**src/rtl/alu_pkg.sv**
```systemverilog
// Shared ALU definitions: datapath width, divider step count and divider FSM encoding.
package alu_pkg;

  localparam int WIDTH = 8;
  localparam int DIV_STEPS = 8;
  localparam logic [7:0] DBZ_QUOTIENT = 8'hFF;

  typedef enum logic [2:0] {
    ST_IDLE  = 3'd0,
    ST_ABS_A = 3'd1,
    ST_ABS_B = 3'd2,
    ST_DIV   = 3'd3,
    ST_NEG_Q = 3'd4,
    ST_NEG_R = 3'd5,
    ST_DONE  = 3'd6
  } div_state_t;

endpackage

```
**src/rtl/twosConvertor.sv**
```systemverilog
// Two's-complement negator shared by every sign conversion step of the divider.
module twosConvertor
  import alu_pkg::*;
(
  input  logic [WIDTH-1:0] value,
  output logic [WIDTH-1:0] negated
);

  assign negated = (~value) + WIDTH'(1);

endmodule

```
**src/rtl/signed_div_seq.sv**
```systemverilog
// Sequential 8-bit signed divider: magnitude conversion, 8-step restoring divide,
// then sign fix of quotient and remainder, all through one time-shared negator.
module signed_div_seq
  import alu_pkg::*;
(
  input  logic             clk,
  input  logic             rst_n,
  input  logic             in_valid,
  output logic             in_ready,
  input  logic [WIDTH-1:0] dividend,
  input  logic [WIDTH-1:0] divisor,
  output logic             out_valid,
  input  logic             out_ready,
  output logic [WIDTH-1:0] quotient,
  output logic [WIDTH-1:0] remainder,
  output logic             dbz,
  output logic             ovf,
  output logic             busy
);

  div_state_t       state_r;
  logic [WIDTH-1:0] a_r;
  logic [WIDTH-1:0] b_r;
  logic [WIDTH-1:0] mag_a_r;
  logic [WIDTH-1:0] mag_b_r;
  logic [WIDTH:0]   p_r;
  logic [2:0]       step_r;
  logic             sign_q_r;
  logic             sign_r_r;

  logic [WIDTH-1:0] neg_in_s;
  logic [WIDTH-1:0] neg_out_s;
  logic [WIDTH:0]   p_shift_s;
  logic [WIDTH-1:0] q_shift_s;
  logic [WIDTH+1:0] trial_s;

  // Negator operand select; mag_a_r holds q_mag once the divide has finished.
  always_comb begin
    case (state_r)
      ST_ABS_A: neg_in_s = a_r;
      ST_ABS_B: neg_in_s = b_r;
      ST_NEG_Q: neg_in_s = mag_a_r;
      ST_NEG_R: neg_in_s = p_r[WIDTH-1:0];
      default:  neg_in_s = {WIDTH{1'b0}};
    endcase
  end

  twosConvertor u_neg (
    .value   (neg_in_s),
    .negated (neg_out_s)
  );

  // One restoring step: shift {p, mag_a} left and trial-subtract the divisor magnitude.
  always_comb begin
    p_shift_s = {p_r[WIDTH-1:0], mag_a_r[WIDTH-1]};
    q_shift_s = {mag_a_r[WIDTH-2:0], 1'b0};
    trial_s   = {1'b0, p_shift_s} - {2'b00, mag_b_r};
  end

  assign in_ready = (state_r == ST_IDLE);

  // Divider FSM, step counter, datapath registers and registered outputs.
  always_ff @(posedge clk or negedge rst_n) begin
    if (!rst_n) begin
      state_r   <= ST_IDLE;
      a_r       <= {WIDTH{1'b0}};
      b_r       <= {WIDTH{1'b0}};
      mag_a_r   <= {WIDTH{1'b0}};
      mag_b_r   <= {WIDTH{1'b0}};
      p_r       <= {(WIDTH+1){1'b0}};
      step_r    <= 3'd0;
      sign_q_r  <= 1'b0;
      sign_r_r  <= 1'b0;
      out_valid <= 1'b0;
      quotient  <= {WIDTH{1'b0}};
      remainder <= {WIDTH{1'b0}};
      dbz       <= 1'b0;
      ovf       <= 1'b0;
      busy      <= 1'b0;
    end else begin
      case (state_r)
        ST_IDLE: begin
          if (in_valid) begin
            a_r      <= dividend;
            b_r      <= divisor;
            sign_q_r <= dividend[WIDTH-1] ^ divisor[WIDTH-1];
            sign_r_r <= dividend[WIDTH-1];
            dbz      <= (divisor == {WIDTH{1'b0}});
            busy     <= 1'b1;
            state_r  <= ST_ABS_A;
          end else begin
            state_r  <= ST_IDLE;
          end
        end
        ST_ABS_A: begin
          mag_a_r <= a_r[WIDTH-1] ? neg_out_s : a_r;
          state_r <= ST_ABS_B;
        end
        ST_ABS_B: begin
          mag_b_r <= b_r[WIDTH-1] ? neg_out_s : b_r;
          p_r     <= {(WIDTH+1){1'b0}};
          step_r  <= 3'd0;
          state_r <= ST_DIV;
        end
        ST_DIV: begin
          if (!trial_s[WIDTH+1]) begin
            p_r     <= trial_s[WIDTH:0];
            mag_a_r <= {q_shift_s[WIDTH-1:1], 1'b1};
          end else begin
            p_r     <= p_shift_s;
            mag_a_r <= q_shift_s;
          end
          step_r <= step_r + 3'd1;
          if (step_r == 3'(DIV_STEPS - 1)) begin
            state_r <= ST_NEG_Q;
          end else begin
            state_r <= ST_DIV;
          end
        end
        ST_NEG_Q: begin
          if (dbz) begin
            quotient <= DBZ_QUOTIENT;
            ovf      <= 1'b0;
          end else begin
            // Only -128 / -1 yields a positive magnitude of 128.
            quotient <= sign_q_r ? neg_out_s : mag_a_r;
            ovf      <= !sign_q_r && (mag_a_r == 8'h80);
          end
          state_r <= ST_NEG_R;
        end
        ST_NEG_R: begin
          if (dbz) begin
            remainder <= a_r;
          end else begin
            remainder <= sign_r_r ? neg_out_s : p_r[WIDTH-1:0];
          end
          out_valid <= 1'b1;
          state_r   <= ST_DONE;
        end
        ST_DONE: begin
          if (out_ready) begin
            out_valid <= 1'b0;
            busy      <= 1'b0;
            state_r   <= ST_IDLE;
          end else begin
            state_r   <= ST_DONE;
          end
        end
        default: begin
          out_valid <= 1'b0;
          busy      <= 1'b0;
          state_r   <= ST_IDLE;
        end
      endcase
    end
  end

endmodule

```
**config.mk**
```make
export PLATFORM = ihp-sg13g2
export DESIGN_NAME = signed_div_seq
export DESIGN_NICKNAME = d
export VERILOG_FILES = /design/src/rtl/alu_pkg.sv /design/src/rtl/twosConvertor.sv /design/src/rtl/signed_div_seq.sv
export SDC_FILE = /design/constraint.sdc
export NUM_CORES = 1
export LEC_CHECK = 0
export ABC_AREA = 1
export BUFFER_PORTS_ARGS = -buffer_cell sg13g2_buf_4
export CAP_MARGIN = 10
export CORE_UTILIZATION = 30
export CTS_BUF_LIST = sg13g2_buf_2
export CTS_CLUSTER_SIZE = 6
export DETAILED_ROUTE_END_ITERATION = 12
export PLACE_DENSITY_LB_ADDON = 0.12
export RECOVER_POWER = 50
export SLEW_MARGIN = 40
export SYNTH_ARGS = -nofsm -noshare
export SYNTH_HDL_FRONTEND = slang
export SYNTH_SLANG_ARGS = --single-unit
```
**constraint.sdc**
```tcl
create_clock -name clk -period 2 [get_ports clk]
set_input_delay 0.1 -clock clk [delete_from_list [all_inputs] [get_ports clk]]
set_output_delay 0.1 -clock clk [all_outputs]
set_load 0.05 [all_outputs]
```
==> Word-level counts from Yosys, hierarchy flattened <==
Index checks and enable logic that the tools add are counted.
W data, S select, Z words.
{ "totals": {"input_bits": 20, "out_inout_bits": 21, "ff_bits": 68} }
{ "op_classes": {"n_mux": 21, "n_eq_ne": 10, "reduce_logical": 11, "bitwise_logic": 4, "n_addsub": 3} }
{ "op_table": {"columns": ["operator", "count"], "rows": [
  ["$mux W8", 7],
  ["$pmux W8 S2", 2],
  ["$pmux W8 S4", 1],
  ["$pmux W3 S7", 1],
  ["$eq A3 B3 Y1 const B", 4],
  ["$reduce_or A5 Y1", 2],
  ["$sub A9 B8 Y10", 1],
  ["$add A8 B1 Y8 const B", 1],
  ["$eq A8 B8 Y1 const B", 1],
  ["$logic_not A8 Y1", 1],
  ["$not A8 Y8", 1],
  ["$eq A3 B2 Y1 const B", 2],
  ["$mux W3", 2],
  ["$pmux W1 S3", 2],
  ["$pmux W3 S2", 1],
  ["$mux W1", 5],
  ["$ne A2 B2 Y1 const B", 2],
  ["$reduce_and A2 Y1", 2],
  ["$reduce_bool A2 Y1", 2],
  ["$add A3 B1 Y3 const B", 1],
  ["$eq A3 B1 Y1 const B", 1],
  ["$logic_not A3 Y1", 1],
  ["$reduce_and A3 Y1", 1],
  ["$not A1 Y1", 2],
  ["other kinds (3)", 3]
]} }

==> Depth between registers and ports, before layout <==
{ "depth": {"depth_word": 6, "ltp_mapped": 16, "depth_no_buf": 16} }

==> Hierarchy <==
From an unflattened synthesis, not the netlist that was laid out.
{ "hier_totals": {"hier_cells": 460, "hier_area_um2": 6596.1} }
{ "modules_own_cells": {"columns": ["module", "seq_area_each_um2", "n_inst", "cells_per_inst", "area_per_inst_um2"], "rows": [
  ["signed_div_seq", 3282.2, 1, 438, 6394.7],
  ["twosConvertor", 0.0, 1, 22, 201.4]
]} }

==> Worst setup path before layout <==
Ideal clock, no wire load.
{ "synth_path": {"path_kind": "register to register", "startpoint": "register state_r[2]", "endpoint": "register mag_a_r[6]", "path_buffers": 0, "setup_slack_ns": 0.451, "path_stages_with_launch": 14, "t_arrival_ns": 1.423, "t_required_ns": 1.873, "setup_time_ns": 0.127, "period_less_slack_ns": 1.549, "cell_sequence": "dfrbpq_1 nor2_2 nand2_2 inv_4 nand2_2 o21ai_1 nor3_2 nand3_1 nor2_2 nand3_1 xnor2_1 nand2_1 and2_1 o21ai_1"} }
{ "synth_between": {"elab_chain_cells": 6, "elab_cells_between_ends": 11, "classes_between": "add/sub (1); eq/ne (5); mux (3); bitwise (1); reduce/logical (1)"} }
{ "synth_lines": {"columns": ["item", "line", "source"], "rows": [
  ["start, declared", "signed_div_seq.sv:21", "div_state_t state_r;"],
  ["start signal, assigned", "signed_div_seq.sv:65", "state_r <= ST_IDLE;"],
  ["start signal, assigned", "signed_div_seq.sv:90", "state_r <= ST_ABS_A;"],
  ["start signal, assigned", "signed_div_seq.sv:92", "state_r <= ST_IDLE;"],
  ["$eq A3 B3 Y1, or another cell as far along", "signed_div_seq.sv:39", "case (state_r)"],
  ["$pmux W8 S4", "signed_div_seq.sv:39", null],
  ["$not A8 Y8", "twosConvertor.sv:9", "assign negated = (~value) + WIDTH'(1);"],
  ["$add A8 B1 Y8", "twosConvertor.sv:9", null],
  ["$mux W8", "signed_div_seq.sv:96", "mag_a_r <= a_r[WIDTH-1] ? neg_out_s : a_r;"],
  ["$pmux W8 S2", "signed_div_seq.sv:81", "case (state_r)"],
  ["end signal, assigned", "signed_div_seq.sv:96", null],
  ["end signal, assigned", "signed_div_seq.sv:108", "mag_a_r <= {q_shift_s[WIDTH-1:1], 1'b1};"],
  ["end signal, assigned", "signed_div_seq.sv:111", "mag_a_r <= q_shift_s;"],
  ["end, declared", "signed_div_seq.sv:24", "logic [WIDTH-1:0] mag_a_r;"]
]} }
Parallel ways exist; a longest one is shown, timed or not.
A chain may end at the register's enable or synchronous reset.

==> Worst setup path after layout <==
{ "layout_path": {"startpoint": "register state_r[0]", "endpoint": "register remainder[7]"} }
{ "layout_between": {"elab_chain_cells": 6, "elab_cells_between_ends": 9, "classes_between": "add/sub (1); eq/ne (4); mux (3); bitwise (1)"} }
{ "layout_lines": {"columns": ["item", "line", "source"], "rows": [
  ["$eq A3 B3 Y1, or another cell as far along", "signed_div_seq.sv:39, signed_div_seq.sv:81", null],
  ["$pmux W8 S4", "signed_div_seq.sv:39", null],
  ["$not A8 Y8", "twosConvertor.sv:9", null],
  ["$add A8 B1 Y8", "twosConvertor.sv:9", null],
  ["$mux W8", "signed_div_seq.sv:135", "remainder <= sign_r_r ? neg_out_s : p_r[WIDTH-1:0];"],
  ["$mux W8", "signed_div_seq.sv:132", "if (dbz) begin"],
  ["end signal, assigned", "signed_div_seq.sv:76", "remainder <= {WIDTH{1'b0}};"],
  ["end signal, assigned", "signed_div_seq.sv:133", "remainder <= a_r;"],
  ["end signal, assigned", "signed_div_seq.sv:135", null],
  ["end, declared", "signed_div_seq.sv:15", "output logic [WIDTH-1:0] remainder,"]
]} }
Parallel ways exist; a longest one is shown, timed or not.

==> reports/metrics.csv <==
metric;value;unit
Internal Power;3567;uW
r2r worst-path depth;14;
timing-limited maximum frequency;0.5489;GHz
critical path startpoint category;register;
Area contributors post-synth;sg13g2_dfrbpq_1 50%, sg13g2_nand2_1 10%, sg13g2_a21oi_1 7.2%;
flop and latch count out of synthesis;67;
number of buffers and inverters on the critical path;2;
CTS tree;done;
result of the run;finished, violations left;
final hold violation count;0;
via count;3417;
most used cells in the layout excluding fill and tap cells;92 x sg13g2_nand2_1, 66 x sg13g2_inv_1, 66 x sg13g2_dfrbpq_1;
Period minus WS final;1.822;ns
count of yosys warnings during synthesis;1;
Max clock buf depth;2;
most common library cell in the layout ignoring fill and taps;sg13g2_nand2_1;
worst hold slack;0.05984;ns
Die Height;183.1;um
mean cell area of the mapped netlist;14.36;sq um
area growth from synthesis to layout;17.87;%
ratio of routed vias to standard cells;5.943;
Reg power frac;49.3;%
total standard cell area after synthesis;6579;sq um
cts bufs inserted;17;
Top-Level Pins;41;
share of final-layout standard cells stronger than drive strength 1;9.913;%
clock power share;9.0;%
antenna diode count;0;
Worst EP required;2.21;ns
Cells after Synth;458;
worst setup path category;reg2reg;
area of all sequential standard cells;3284;sq um
well tap count;0;
overall overflow remaining after global route;0;
Max Cap Viol;0;
Cells on Worst Hold Path;3;
antenna violations before repair;0;
number of placement rows;38;
Root Driver;sg13g2_buf_2;
floorplan die area;33520;sq um
DRC violations left;0;
Antenna Violating Nets Remaining;0;
highest net fanout along the worst path;8;
post-synth top area cell;sg13g2_dfrbpq_1;
Setup Fix Bufs, Post-CTS;0;
Detailed Route WL;15830;um
area of the multi-input gates;2841;sq um
max-fanout violation count;1;
arrival time at the worst endpoint;2.04;ns
count of TritonRoute iterations in the first routing pass;4;
Layout Nets;584;
sequential area share after synthesis;49.89;%
setup TNS after final layout;0;ns
Core Footprint;21170;sq um
part of the power in combinational logic;41.7;%
IO Port Bufs;40;
switching fraction of total power;38.01;%
final setup skew;0.01310;ns
count of cell types in the netlist;28;
Detail Placement HPWL;12570;um
routability congestion estimate from global placement;0.4977;
Worst-Skew Late Latency;0.34;ns
final slew viol count;0;
clk sink count;67;
GRT Total Usage;6.649;%
most frequent CP cell;sg13g2_o21ai_1;
Synth Net Count;478;
normalized max-slew margin;89.62;%
main flop type after synthesis;sg13g2_dfrbpq_1;
slowest library cell on the worst path;sg13g2_dfrbpq_1;
pin count of the biggest net entering global routing;17;
leakage power total;0.8603;uW
crit path capture type;register;
average wire per cell in the routed design;27.53;um
Worst-path clk slew;0.06;ns
number of global-route vias before repair;3579;
peak supply drop;15040;uV
H-tree level count;4;
number of filler cells placed in the layout;1428;
global-route wire length before repair;24510;um
switching power of the nets;2187;uW
cell family with most CP delay;simple AND/OR/NAND/NOR gates;
number of DRC markers in iteration 0;209;
power per standard cell area;742.2;nW/um^2
proportion of netlist area held by the largest area contributor;49.89;%
number of setup violations in the final report;0;
type of the tightest min-delay check;in2reg;
portion of the clock cycle consumed by the worst path in the final layout;91.09;%
RSZ-0062 raised after global routing;no;
failing checks;max-fanout violations;
Slew @ Worst Pin;0.2601;ns
CP cell instances;inv_4 -> nor2_1 -> nand2_2 -> inv_2 -> nand2_1 -> o21ai_1 -> nor3_1 -> nand3_1 -> nor2_2 -> nand3_1 -> nor2b_2 -> xor2_1 -> o21ai_1 -> o21ai_1;
initial standard-cell utilization of the core;31.08;%
die outline width;183.1;um
number of cells on the critical path;14;
Largest stage delay, worst path;0.24;ns
-- cell type report --
class / count / share of cell area (%)
Timing Repair Buffer: 101 / 13.69
Clock inverter: 13 / 0.9125
Sequential cell: 67 / 42.35
Clock buffer: 17 / 1.989
Multi-Input combinational cell: 318 / 36.64
Inverter: 59 / 4.422
-- state kept, by name (all words and copies together), names as in the netlist, 3 cells and up --
register and count:
p_r 8, mag_a_r 8, remainder 8, quotient 8
step_r 3, b_r 8, mag_b_r 8, a_r 8
state_r 3
-- stage by stage --
stage               area [sq um]  util, %  setup slack (ns)  cells  power, uW
global placement            7348    34.72            0.2058    526       5325
finish                      7755    36.64            0.1783    575       5755
detailed placement          7348    34.72            0.1437    526       5312
floorplan                   6579        -            0.4507    458       4441
global route                7755    36.64          0.007578    575       6186
CTS                         7884    37.25            0.1238    575       5872
-- metal layers --
layer / up-vias / routed length (um) / GRT usage, %
Metal1: 1786 / - / -
Metal2: 1561 / 7892 / 16.06
Metal4: 3 / 583 / 0
Metal3: 67 / 7339 / 11.05
Metal5: - / 12 / 0
-- what timing repair did --
item                       4_1_cts  5_1_grt
hold buffers                    19        0
resized for setup                0        4
hold endpoints to repair        22        0
setup endpoints to repair        0       11
-- worst reg2reg max path, delay by kind of cell (launching register included) --
kind,cells,stage delay (ns)
compound gates,3,0.27
xor+xnor,1,0.21
buf+inv,2,0.13
flops,1,0.24
simple gates,8,0.87
-- power by group through the flow --
stage	combinational (uW)	sequential [uW]	clock, uW
2_1_floorplan	1490	2950	0
3_3_place_gp	2450	2880	0
3_5_place_dp	2430	2880	0
4_1_cts	2480	2850	543
5_1_grt	2690	2890	607
6_report	2400	2840	517
-- cells in the mapped netlist, drive strengths merged, types with 2 or more instances --
| cell | number |
|---|---|
| nor3 | 6 |
| dfrbpq | 67 |
| nor4 | 2 |
| o21ai | 41 |
| buf | 14 |
| nand4 | 3 |
| nand2 | 98 |
| nand2b | 4 |
| inv | 59 |
| and2 | 5 |
| xor2 | 6 |
| a22oi | 18 |
| nor2b | 3 |
| xnor2 | 9 |
| mux2 | 2 |
| a21oi | 52 |
| a21o | 3 |
| nand3 | 27 |
| nor2 | 37 |
-- final timing paths --
| kind | start | slack, ns | end |
|---|---|---|---|
| worst min-delay path | in_valid | 0.06 | busy |
| worst max register to register | state_r[0] | 0.18 | remainder[7] |
| worst max-delay path | state_r[0] | 0.18 | remainder[7] |
| min in group asynchronous | rst_n | 0.41 | remainder[5] |
| max in group asynchronous | rst_n | 0.99 | p_r[0] |
| worst min register to register | ovf | 0.30 | ovf |
-- logic make-up after synthesis --
| logic type | synth area share [%] |
|---|---|
| AND/OR/NAND/NOR | 22.67 |
| AO/OA/AOI/OAI | 16.59 |
| buffers and inverters | 6.978 |
| flip-flops | 49.89 |
| XOR/XNOR | 3.310 |
| multiplexers | 0.5516 |
(Power assumes the default switching activity.)
